[config.mk]
export PLATFORM = ihp-sg13g2
export DESIGN_NAME = vc_fifo
export DESIGN_NICKNAME = d
export VERILOG_FILES = /design/src/rtl/vc_fifo.sv
export SDC_FILE = /design/constraint.sdc
export NUM_CORES = 1
export LEC_CHECK = 0
export BUFFER_PORTS_ARGS = -buffer_cell sg13g2_buf_2
export CAP_MARGIN = 30
export CORE_MARGIN = 22
export CORE_UTILIZATION = 55
export CTS_CLUSTER_DIAMETER = 50
export CTS_CLUSTER_SIZE = 4
export DETAILED_ROUTE_END_ITERATION = 8
export GPL_TIMING_DRIVEN = 1
export PLACE_DENSITY = 0.76
export SYNTH_ARGS = -nofsm -noshare
export SYNTH_HDL_FRONTEND = slang
export SYNTH_SLANG_ARGS = --single-unit
[constraint.sdc]
create_clock -name clk -period 9.4 [get_ports clk]
set_input_delay 1.88 -clock clk [delete_from_list [all_inputs] [get_ports clk]]
set_output_delay 1.88 -clock clk [all_outputs]
set_load 0.005 [all_outputs]
[src/rtl/vc_fifo.sv]
// ---------------------------------------------------------------------------
// vc_fifo: per-virtual-channel flit FIFO with first-word fall-through read
// port, per-VC occupancy/status flags, read credits and sticky error flags.
// Each VC owns DEPTH private entries plus private read/write pointers.
// ---------------------------------------------------------------------------
module vc_fifo #(
   parameter  int WIDTH      = 32,
   parameter  int DEPTH_LOG2 = 2,
   parameter  int NUM_VC     = 2,
   parameter  int AF_MARGIN  = 1,
   localparam int DEPTH      = 1 << DEPTH_LOG2,
   localparam int VC_W       = (NUM_VC > 1) ? $clog2(NUM_VC) : 1,
   localparam int CW         = DEPTH_LOG2 + 1
) (
   input  logic                 clk,
   input  logic                 reset,
   input  logic                 wr_en_i,
   input  logic [VC_W-1:0]      wr_vc_i,
   input  logic [WIDTH-1:0]     wr_data_i,
   input  logic                 rd_en_i,
   input  logic [VC_W-1:0]      rd_vc_i,
   output logic [WIDTH-1:0]     rd_data_o,
   output logic [NUM_VC-1:0]    full_o,
   output logic [NUM_VC-1:0]    empty_o,
   output logic [NUM_VC-1:0]    almost_full_o,
   output logic [NUM_VC*CW-1:0] count_o,
   output logic [NUM_VC-1:0]    credit_out_o,
   output logic                 ovf_err_o,
   output logic                 unf_err_o,
   input  logic                 err_clr_i
);

   logic [WIDTH-1:0]      mem_q    [NUM_VC][DEPTH];
   logic [DEPTH_LOG2-1:0] wr_ptr_q [NUM_VC];
   logic [DEPTH_LOG2-1:0] wr_ptr_d [NUM_VC];
   logic [DEPTH_LOG2-1:0] rd_ptr_q [NUM_VC];
   logic [DEPTH_LOG2-1:0] rd_ptr_d [NUM_VC];
   logic [CW-1:0]         cnt_q    [NUM_VC];
   logic [CW-1:0]         cnt_d    [NUM_VC];
   logic [NUM_VC-1:0]     credit_q;
   logic                  ovf_q;
   logic                  ovf_d;
   logic                  unf_q;
   logic                  unf_d;

   logic                  wr_vc_ok_s;
   logic                  rd_vc_ok_s;
   logic [VC_W-1:0]       wr_idx_s;
   logic [VC_W-1:0]       rd_idx_s;
   logic                  wr_acc_s;
   logic                  rd_acc_s;
   logic [NUM_VC-1:0]     wr_sel_s;
   logic [NUM_VC-1:0]     rd_sel_s;

   // Status flags decoded straight from the registered per-VC counts.
   always_comb begin
      full_o        = {NUM_VC{1'b0}};
      empty_o       = {NUM_VC{1'b0}};
      almost_full_o = {NUM_VC{1'b0}};
      count_o       = {(NUM_VC*CW){1'b0}};
      for (int v = 0; v < NUM_VC; v++) begin
         full_o[v]           = (cnt_q[v] == CW'(DEPTH));
         empty_o[v]          = (cnt_q[v] == {CW{1'b0}});
         almost_full_o[v]    = (cnt_q[v] >= CW'(DEPTH - AF_MARGIN));
         count_o[v*CW +: CW] = cnt_q[v];
      end
   end

   // Accept/reject decision; out-of-range VCs are clamped to 0 for indexing only.
   always_comb begin
      wr_vc_ok_s = (32'(wr_vc_i) < NUM_VC);
      rd_vc_ok_s = (32'(rd_vc_i) < NUM_VC);
      if (wr_vc_ok_s) begin
         wr_idx_s = wr_vc_i;
      end else begin
         wr_idx_s = {VC_W{1'b0}};
      end
      if (rd_vc_ok_s) begin
         rd_idx_s = rd_vc_i;
      end else begin
         rd_idx_s = {VC_W{1'b0}};
      end
      wr_acc_s = wr_en_i & wr_vc_ok_s & ~full_o[wr_idx_s];
      rd_acc_s = rd_en_i & rd_vc_ok_s & ~empty_o[rd_idx_s];
      wr_sel_s = {NUM_VC{1'b0}};
      rd_sel_s = {NUM_VC{1'b0}};
      for (int v = 0; v < NUM_VC; v++) begin
         wr_sel_s[v] = wr_acc_s & (wr_idx_s == VC_W'(v));
         rd_sel_s[v] = rd_acc_s & (rd_idx_s == VC_W'(v));
      end
   end

   // Fall-through head of the selected VC; zero when empty or out of range (no write bypass).
   always_comb begin
      if (rd_vc_ok_s && !empty_o[rd_idx_s]) begin
         rd_data_o = mem_q[rd_idx_s][rd_ptr_q[rd_idx_s]];
      end else begin
         rd_data_o = {WIDTH{1'b0}};
      end
   end

   // Next-state for pointers, counts and sticky errors (a new error beats a clear).
   always_comb begin
      for (int v = 0; v < NUM_VC; v++) begin
         wr_ptr_d[v] = wr_ptr_q[v];
         rd_ptr_d[v] = rd_ptr_q[v];
         cnt_d[v]    = cnt_q[v];
         if (wr_sel_s[v]) begin
            wr_ptr_d[v] = wr_ptr_q[v] + DEPTH_LOG2'(1);
         end else begin
            wr_ptr_d[v] = wr_ptr_q[v];
         end
         if (rd_sel_s[v]) begin
            rd_ptr_d[v] = rd_ptr_q[v] + DEPTH_LOG2'(1);
         end else begin
            rd_ptr_d[v] = rd_ptr_q[v];
         end
         case ({wr_sel_s[v], rd_sel_s[v]})
            2'b10:   cnt_d[v] = cnt_q[v] + CW'(1);
            2'b01:   cnt_d[v] = cnt_q[v] - CW'(1);
            default: cnt_d[v] = cnt_q[v];
         endcase
      end
      ovf_d = (wr_en_i & ~wr_acc_s) | (ovf_q & ~err_clr_i);
      unf_d = (rd_en_i & ~rd_acc_s) | (unf_q & ~err_clr_i);
   end

   // Flit storage: written at the VC's write pointer on an accepted write.
   always_ff @(posedge clk or posedge reset) begin
      if (reset) begin
         for (int v = 0; v < NUM_VC; v++) begin
            for (int e = 0; e < DEPTH; e++) begin
               mem_q[v][e] <= {WIDTH{1'b0}};
            end
         end
      end else begin
         for (int v = 0; v < NUM_VC; v++) begin
            if (wr_sel_s[v]) begin
               mem_q[v][wr_ptr_q[v]] <= wr_data_i;
            end
         end
      end
   end

   // Pointer, count, credit and error registers.
   always_ff @(posedge clk or posedge reset) begin
      if (reset) begin
         for (int v = 0; v < NUM_VC; v++) begin
            wr_ptr_q[v] <= {DEPTH_LOG2{1'b0}};
            rd_ptr_q[v] <= {DEPTH_LOG2{1'b0}};
            cnt_q[v]    <= {CW{1'b0}};
         end
         credit_q <= {NUM_VC{1'b0}};
         ovf_q    <= 1'b0;
         unf_q    <= 1'b0;
      end else begin
         for (int v = 0; v < NUM_VC; v++) begin
            wr_ptr_q[v] <= wr_ptr_d[v];
            rd_ptr_q[v] <= rd_ptr_d[v];
            cnt_q[v]    <= cnt_d[v];
         end
         credit_q <= rd_sel_s;
         ovf_q    <= ovf_d;
         unf_q    <= unf_d;
      end
   end

   assign credit_out_o = credit_q;
   assign ovf_err_o    = ovf_q;
   assign unf_err_o    = unf_q;

endmodule

Word level (Yosys, flattened, before mapping)

Cells that the tools add are included.

Input port bits: 39
Memories kept: 0
Output and inout port bits: 48
RAM bits: 0
ROM bits: 0
Bits in registers: 274
Latch bits: 0
Word-level logic and storage cells: 92

Equal/unequal tests: 6
Bitwise gates (word level): 23
Muxes and demuxes: 22
Order comparisons: 10
Shift operators: 0
Multipliers: 0
Add/subtract/negate cells: 8
Reductions and logical operators: 6
Divide/modulo/power cells: 0

Operators with widths:

| operator                                            | count |
|---|---|
| two-way mux 128 bit                                 | 3 |
| bitwise mux 128 bit                                 | 2 |
| two-way mux 32 bit                                  | 5 |
| demux 32 bit (select 2 bit)                         | 2 |
| binary-select mux 32 bit (select 2 bit)             | 1 |
| one-hot mux 3 bit (2 select lines)                  | 2 |
| AND 1 bit                                           | 10 |
| >= comparator 3 bit, second input constant          | 3 |
| inverter 2 -> 3 bit                                 | 3 |
| adder 2 x 1 -> 2 bit, second input constant         | 4 |
| inverter 1 bit                                      | 7 |
| adder 3 x 1 -> 3 bit, second input constant         | 2 |
| equality test 3 bit, second input constant          | 2 |
| >= comparator 3 x 2 -> 1 bit, second input constant | 2 |
| logical NOT 3 bit                                   | 2 |
| < comparator 3 x 1 -> 1 bit, second input constant  | 2 |
| two-way mux 2 bit                                   | 3 |
| subtractor 3 x 1 -> 3 bit, second input constant    | 2 |
| equality test 2 x 1 -> 1 bit, second input constant | 2 |
| equality test 2 bit, second input constant          | 2 |
| < comparator 1 x 2 -> 1 bit, second input constant  | 2 |
| two-way mux 1 bit                                   | 4 |
| nonzero test 2 bit                                  | 2 |
| >= comparator 2 bit, second input constant          | 1 |
| 3 further kinds                                     | 5 |

Depth between registers and ports, before layout

Gate-level depths: netlist of run 1.

Depth after elaboration: 9
Depth in mapped cells: 8
Mapped depth without buffers: 5

Worst setup path after synthesis of run 1

Ideal clock, no wire load.

Path type: input to output
From: input port rd_vc_i
To: output port rd_data_o[13]
Data arrival time: 2571 ps
Path buffers: 4
Required time: 7520 ps
Cell stages on the path: 6
Path slack: 4949 ps
Cells stage by stage: buf_2 > buf_4 > buf_2 > buf_1 > o21ai_1 > o21ai_1

Cells in the longest elaborated chain, start to end: 9
Elaborated cells between the ends (all ways): 14
Classes of those cells: mux: 12; bitwise: 2

RTL lines:

| what                                                  | RTL line | text |
|---|---|---|
| start: declaration                                    | 21       | `input logic [VC_W-1:0] rd_vc_i,` |
| inverter 1 -> 2 bit (not written as such)             | 96       | `rd_data_o = mem_q[rd_idx_s][rd_ptr_q[rd_idx_s]];` |
| two-way mux 2 bit (not written as such) (3 in a row)  | 96       |  |
| inverter 2 -> 3 bit (not written as such)             | 96       |  |
| binary-select mux 32 bit (select 2 bit)               | 96       |  |
| two-way mux 32 bit (not written as such) (2 in a row) | 96       |  |
| two-way mux 32 bit *                                  | 95       | `if (rd_vc_ok_s && !empty_o[rd_idx_s]) begin` |
| end: declaration                                      | 22       | `output logic [WIDTH-1:0] rd_data_o,` |

Every way passes the cells marked *; elsewhere a longest branch is shown, timed or not. The select of a mux whose other input is x is not followed.

Worst setup path in the final report of run 1

From: input port rd_vc_i
To: output port rd_data_o[26]

Same word-level chain as after synthesis.

==> flow_summary.ini, run 1 <==
[sta]
worst_pin_slew_ps = 593
rsz0062_at_grt = no
period_needed_ps = 5470
setup_viol = 0
tns_ps = 0
drv_fanout = 1
maxSlewHeadroom = 0.764
fin_skew_ps = 5.18
drv_slew = 0
fin_crit_sh = 0.582
timing.hold.ws_ps = 299
max_freq_mhz = 183
final_hold_viol_count = 0

[worst_setup_path]
cp-start-kind = primary input
rr_startpoint = count_o[1]
worstSetupEndpointType = output port
rrSetupSlack_ps = 7460
cpMostUsedCell = buf_1
slowest_delay_ps = 240
required_ps = 7520
path_cells = buf_2 > buf_1 > buf_1 > buf_1 > buf_1 > buf_1 > buf_1 > mux2_1 > o21ai_1 > buf_2
reg2regPathDepth = 6
critical-path-top-delay-family = buffers and inverters
crit_fanout = 8
path_buf_inv = 8
reg2reg_to = mem_q[170]
slowest_stage = buf_1
worst-setup-path-type = in2out
critPathArrivalTime_ps = 3590

[cts]
cts_buffers = 87
cts-resized-gates = 0
postCtsSetupBuffers = 0
cts_tree = done
ctsHtreeMaxLevel = 4
clk_pin_slew_ps = 20
root_buffer = buf_8
clock-sinks = 274
ctsHoldBuffers = 0
clk_path_buf_depth = 3
clock_latency_ps = 390

[floorplan]
dieArea_mm2 = 0.0645
pin_count = 87
rows = 55
dieWidth_um = 254
die_h_um = 254
core_region_area_mm2 = 0.0436
start_util = 0.556
nWellTaps = 0

[placed_design]
gp_congestion = 0.503
hpwl_um = 29800
port_buffers = 86

[job]
drv_cap = 0

[drt]
dr.first_iter.drc_count = 372
route.antenna.remaining_nets = 0
metal2Wirelength_um = 23200
vias = 8287
drtPass1Iterations = 4
drcViolationCount = 0
wl_metal4_um = 701
via_per_inst = 6.57
wirelength_um = 42600
metal3_length_um = 18600
wl_per_cell_um = 33.8

[final_layout]
antennaDiodeCount = 0
drive_gt1_frac = 0.156
syn2layout_area_growth_pct = 20.4
postLayoutCoreUtil = 0.669
fin_nets = 1287

[synthesis]
synth.avg_cell_area_um2 = 23.1
syn_area_mm2 = 0.0242
ys_seq_area_frac = 0.554
synthCells = 1048
synth_fp_nets = 1087
yosysUniqueCellTypes = 34
ys_seq_elements = 274
yosysWarnings = 1

[grt]
grt_pass1_vias = 9049
grt_pass1_wl_um = 66100
grt_max_degree = 17
grtUsageTotal = 0.0874
antenna_found_initial = 0
grt-ovfl-total = 0

[run_status]
violations = fanout limit
status = finished, violations left

[worst_hold_path]
hold_class = reg2reg
min_from = rd_ptr_q[3]
worstHoldEndpoint = rd_ptr_q[3]
min_path_cells = 1

[power_and_ir_drop]
ir_worst_vdd_uv = 1890
power_density_mw_per_mm2 = 200
power.leakage_nw = 1200
## synthesized netlist by cell type (all sizes together)
cell | count | area share
a21oi | 44 | 0.017
nor4 | 1 | 0.00090
o21ai | 47 | 0.018
a221oi | 2 | 0.0012
xnor2 | 8 | 0.0048
nand2 | 23 | 0.0070
inv | 9 | 0.0021
buf | 109 | 0.050
or3 | 3 | 0.0016
nor3 | 5 | 0.0022
nand2b | 50 | 0.019
and4 | 1 | 0.00060
nand3 | 20 | 0.0075
a21o | 4 | 0.0021
and2 | 3 | 0.0012
dfrbpq | 274 | 0.55
nand3b | 1 | 0.00052
nor2b | 45 | 0.017
a22oi | 3 | 0.0013
xor2 | 2 | 0.0012
nor2 | 7 | 0.0022
mux2 | 387 | 0.29
## flip-flops by register name (all words and copies together) (netlist names)
signal        count
credit_out_o      2
rd_ptr_q          4
mem_q           256
count_o           6
wr_ptr_q          4
unf_err_o         1
ovf_err_o         1
## through the flow
step                      cells  area, um2  setup WS (ps)  total power [mW]
after floorplan            1048      24200           2690              3.57
after global placement     1159      24800           3970              3.84
after detailed placement   1159      24800           3930              3.87
after CTS                  1261      29200           3920              5.88
after global routing       1261      29200           3780              6.08
final                      1261      29200           3930              5.85
## metal layers
layer,track usage,part of all wire
Metal4,0.000676,0.016
Metal2,0.220,0.55
Metal5,0,0
Metal3,0.138,0.44
## area by class of cell
class	instances	area (um2)
timing repair buffer	220	1750
clock buffer	97	4380
sequential	274	13400
clock inverter	5	29.0
fill	1816	14400
multi-input combinational	656	9560
inverter	9	50.8
## kinds of logic (layout without fill, tap and decap cells)
| group | after synthesis | after routing | share of synthesized area |
|---|---|---|---|
| AOI/OAI and AO/OA | 100 | 100 | 0.0391 |
| xor gates and xnor gates | 10 | 10 | 0.00599 |
| buffers and inverters | 118 | 331 | 0.0519 |
| DFF | 274 | 274 | 0.554 |
| muxes | 387 | 387 | 0.290 |
| and+or+nand+nor | 159 | 159 | 0.0594 |
## cell usage in the layout (no fill, tap or decap), types with 2 or more instances in the layout
cell,synthesis,routed
mux2_1,383,383
dfrbpq_1,274,274
buf_1,62,134
buf_16,1,96
buf_2,22,86
nand2b_1,50,50
o21ai_1,47,47
nor2b_1,45,45
a21oi_1,42,42
nand2_1,22,22
nand3_1,20,20
inv_1,8,12
xnor2_1,8,8
nor2_1,6,6
mux2_2,4,4
a21o_1,4,4
nor3_1,4,4
a22oi_1,3,3
a21oi_2,2,2
inv_2,1,2
or3_1,2,2
and2_1,2,2
a221oi_1,2,2
xor2_1,2,2
## power by group
part	internal [mW]	switching, mW	total, mW
Combinational	0.776	0.517	1.29
Clock	1.48	0.500	1.99
Sequential	2.37	0.202	2.57
## worst reg2reg max path: stages, from the launching register on
cell      delay (ps)
dfrbpq_1         250
nor2_1           130
a21oi_2          170
nand3_1          530
buf_1            310
buf_1            240
mux2_1           190
## how the worst max path moves through the flow
stage / from / end / slack [ps] / cells past startpoint
6_report: rd_vc_i / rd_data_o[26] / 3930 / 10
5_1_grt: rd_vc_i / rd_data_o[26] / 3780 / 10
4_1_cts: rd_vc_i / rd_data_o[26] / 3920 / 10
3_5_place_dp: rd_vc_i / rd_data_o[26] / 3930 / 10
3_3_place_gp: rd_vc_i / rd_data_o[26] / 3970 / 10
2_1_floorplan: reset / count_o[0] / 2690 / 1
No activity file was read; power rests on OpenSTA's default activity.
==> run 2, diff against run 1 <==
Settings changed: CORE_UTILIZATION 55 to 54, PLACE_DENSITY 0.76 to 0.78.
Clock period 9.4 ns to 4.6 ns, I/O delays scaled along.
==> flow_summary.ini, run 2 (synthesized netlist as in run 1, its figures left out) <==
[final_layout]
mostFrequentLayoutCell = mux2_1
syn2layout_area_growth_pct = 20.3
final_cell_mix = mux2_1, dfrbpq_1, buf_1, buf_16, buf_2
largest_reg_flops = 256
top_register = mem_q
drive_gt1_frac = 0.158
fin_nets = 1285
seq_area_mm2 = 0.0134
antennaDiodeCount = 0
stdcell_count = 1257
multi_input_area_mm2 = 0.00956
fillerInstances = 1823

[sta]
setup_viol = 0
period_needed_ps = 3470
max_freq_mhz = 288
drv_fanout = 1
worst_pin_slew_ps = 564
maxSlewHeadroom = 0.775
tns_ps = 0
rsz0062_at_grt = no
fin_crit_sh = 0.755
drv_slew = 0
final_hold_viol_count = 0
fin_skew_ps = 7.86

[floorplan]
start_util = 0.551
core_region_area_mm2 = 0.0440
pin_count = 87
die_h_um = 256
dieWidth_um = 256
nWellTaps = 0
rows = 55
dieArea_mm2 = 0.0655

[worst_setup_path]
rr_startpoint = count_o[4]
slowest_stage = buf_1
rrSetupSlack_ps = 2510
reg2regPathDepth = 8
worst-setup-path-type = in2out
reg2reg_to = mem_q[54]
cpMostUsedCell = buf_1
critical-path-top-delay-family = buffers and inverters
required_ps = 3680
crit_fanout = 8
critPathArrivalTime_ps = 2550
slowest_delay_ps = 280
path_buf_inv = 7
cp-start-kind = primary input
worstSetupEndpointType = output port
path_cells = buf_2 > buf_1 > buf_1 > buf_1 > buf_1 > buf_1 > mux2_1 > nand2b_1 > o21ai_1 > buf_2

[job]
drv_cap = 0

[drt]
via_per_inst = 6.64
dr.first_iter.drc_count = 347
drcViolationCount = 0
route.antenna.remaining_nets = 0
drtPass1Iterations = 4
wl_per_cell_um = 34.5
vias = 8342
wirelength_um = 43400

[grt]
grt_pass1_wl_um = 67500
grt_max_degree = 17
grt_pass1_vias = 9195
grt-ovfl-total = 0
grtUsageTotal = 0.0883
antenna_found_initial = 0

[power_and_ir_drop]
ir_worst_vdd_uv = 3320
power_density_mw_per_mm2 = 411
power.leakage_nw = 1230

[cts]
clock_latency_ps = 400
cts_buffers = 86
cts_tree = done
cts-resized-gates = 0
root_buffer = buf_8
clk_pin_slew_ps = 20
ctsHtreeMaxLevel = 4
clock-sinks = 274
clk_path_buf_depth = 3
ctsHoldBuffers = 0
postCtsSetupBuffers = 0

[run_status]
violations = fanout limit
status = finished, violations left

[placed_design]
gp_congestion = 0.492
port_buffers = 86
hpwl_um = 30200
dp.cells = 1158

[worst_hold_path]
min_path_cells = 1
worstHoldEndpoint = rd_ptr_q[1]
min_from = rd_ptr_q[1]
hold_class = reg2reg
## run 2: per-stage QoR
step / hold WS, ps / instance area, um2 / setup WS [ps] / utilization / total power, mW
after floorplan: 268 / 24200 / 1130 / - / 7.25
after global routing: 317 / 29200 / 1030 / 0.663 / 12.4
after detailed placement: 288 / 24800 / 1170 / 0.563 / 7.92
after global placement: 287 / 24800 / 1240 / 0.563 / 7.85
after CTS: 306 / 29200 / 1160 / 0.663 / 12.0
final: 309 / 29200 / 1130 / 0.663 / 12.0
## run 2: worst register-to-register path, stage by stage, from the launching register on
cell	delay, ps
dfrbpq_1	180
buf_1	170
nor2_2	80
a21oi_2	170
nand3_1	430
buf_2	270
buf_1	210
buf_1	280
mux2_1	200
## run 2: area by class of cell
cell class                      count  share of cell area
Inverter                            9             0.00180
Clock inverter                      2            0.000373
Timing Repair Buffer              219              0.0599
Sequential cell                   274               0.460
Multi-Input combinational cell    656               0.328
Clock buffer                       97               0.150
## run 2: worst max-delay path by stage
stage	from	endpoint	slack [ps]	cells after the start
after floorplan	reset	count_o[0]	1130	1
after global placement	rd_vc_i	rd_data_o[12]	1240	9
after detailed placement	rd_vc_i	rd_data_o[12]	1170	9
after CTS	rd_vc_i	rd_data_o[17]	1160	10
after global routing	rd_vc_i	rd_data_o[12]	1030	10
final	rd_vc_i	rd_data_o[17]	1130	10
## run 2: power breakdown
group,switching (mW),internal (mW)
Combinational,1.10,1.59
Clock,1.02,3.03
Sequential,0.419,4.84
Total,2.54,9.46
## run 2: layer usage
metal	global-route usage	wire (um)	vias up
Metal1	-	-	4280
Metal2	0.215	23200	3973
Metal3	0.145	19700	89
Metal4	0.000734	526	0
Metal5	0	0	-
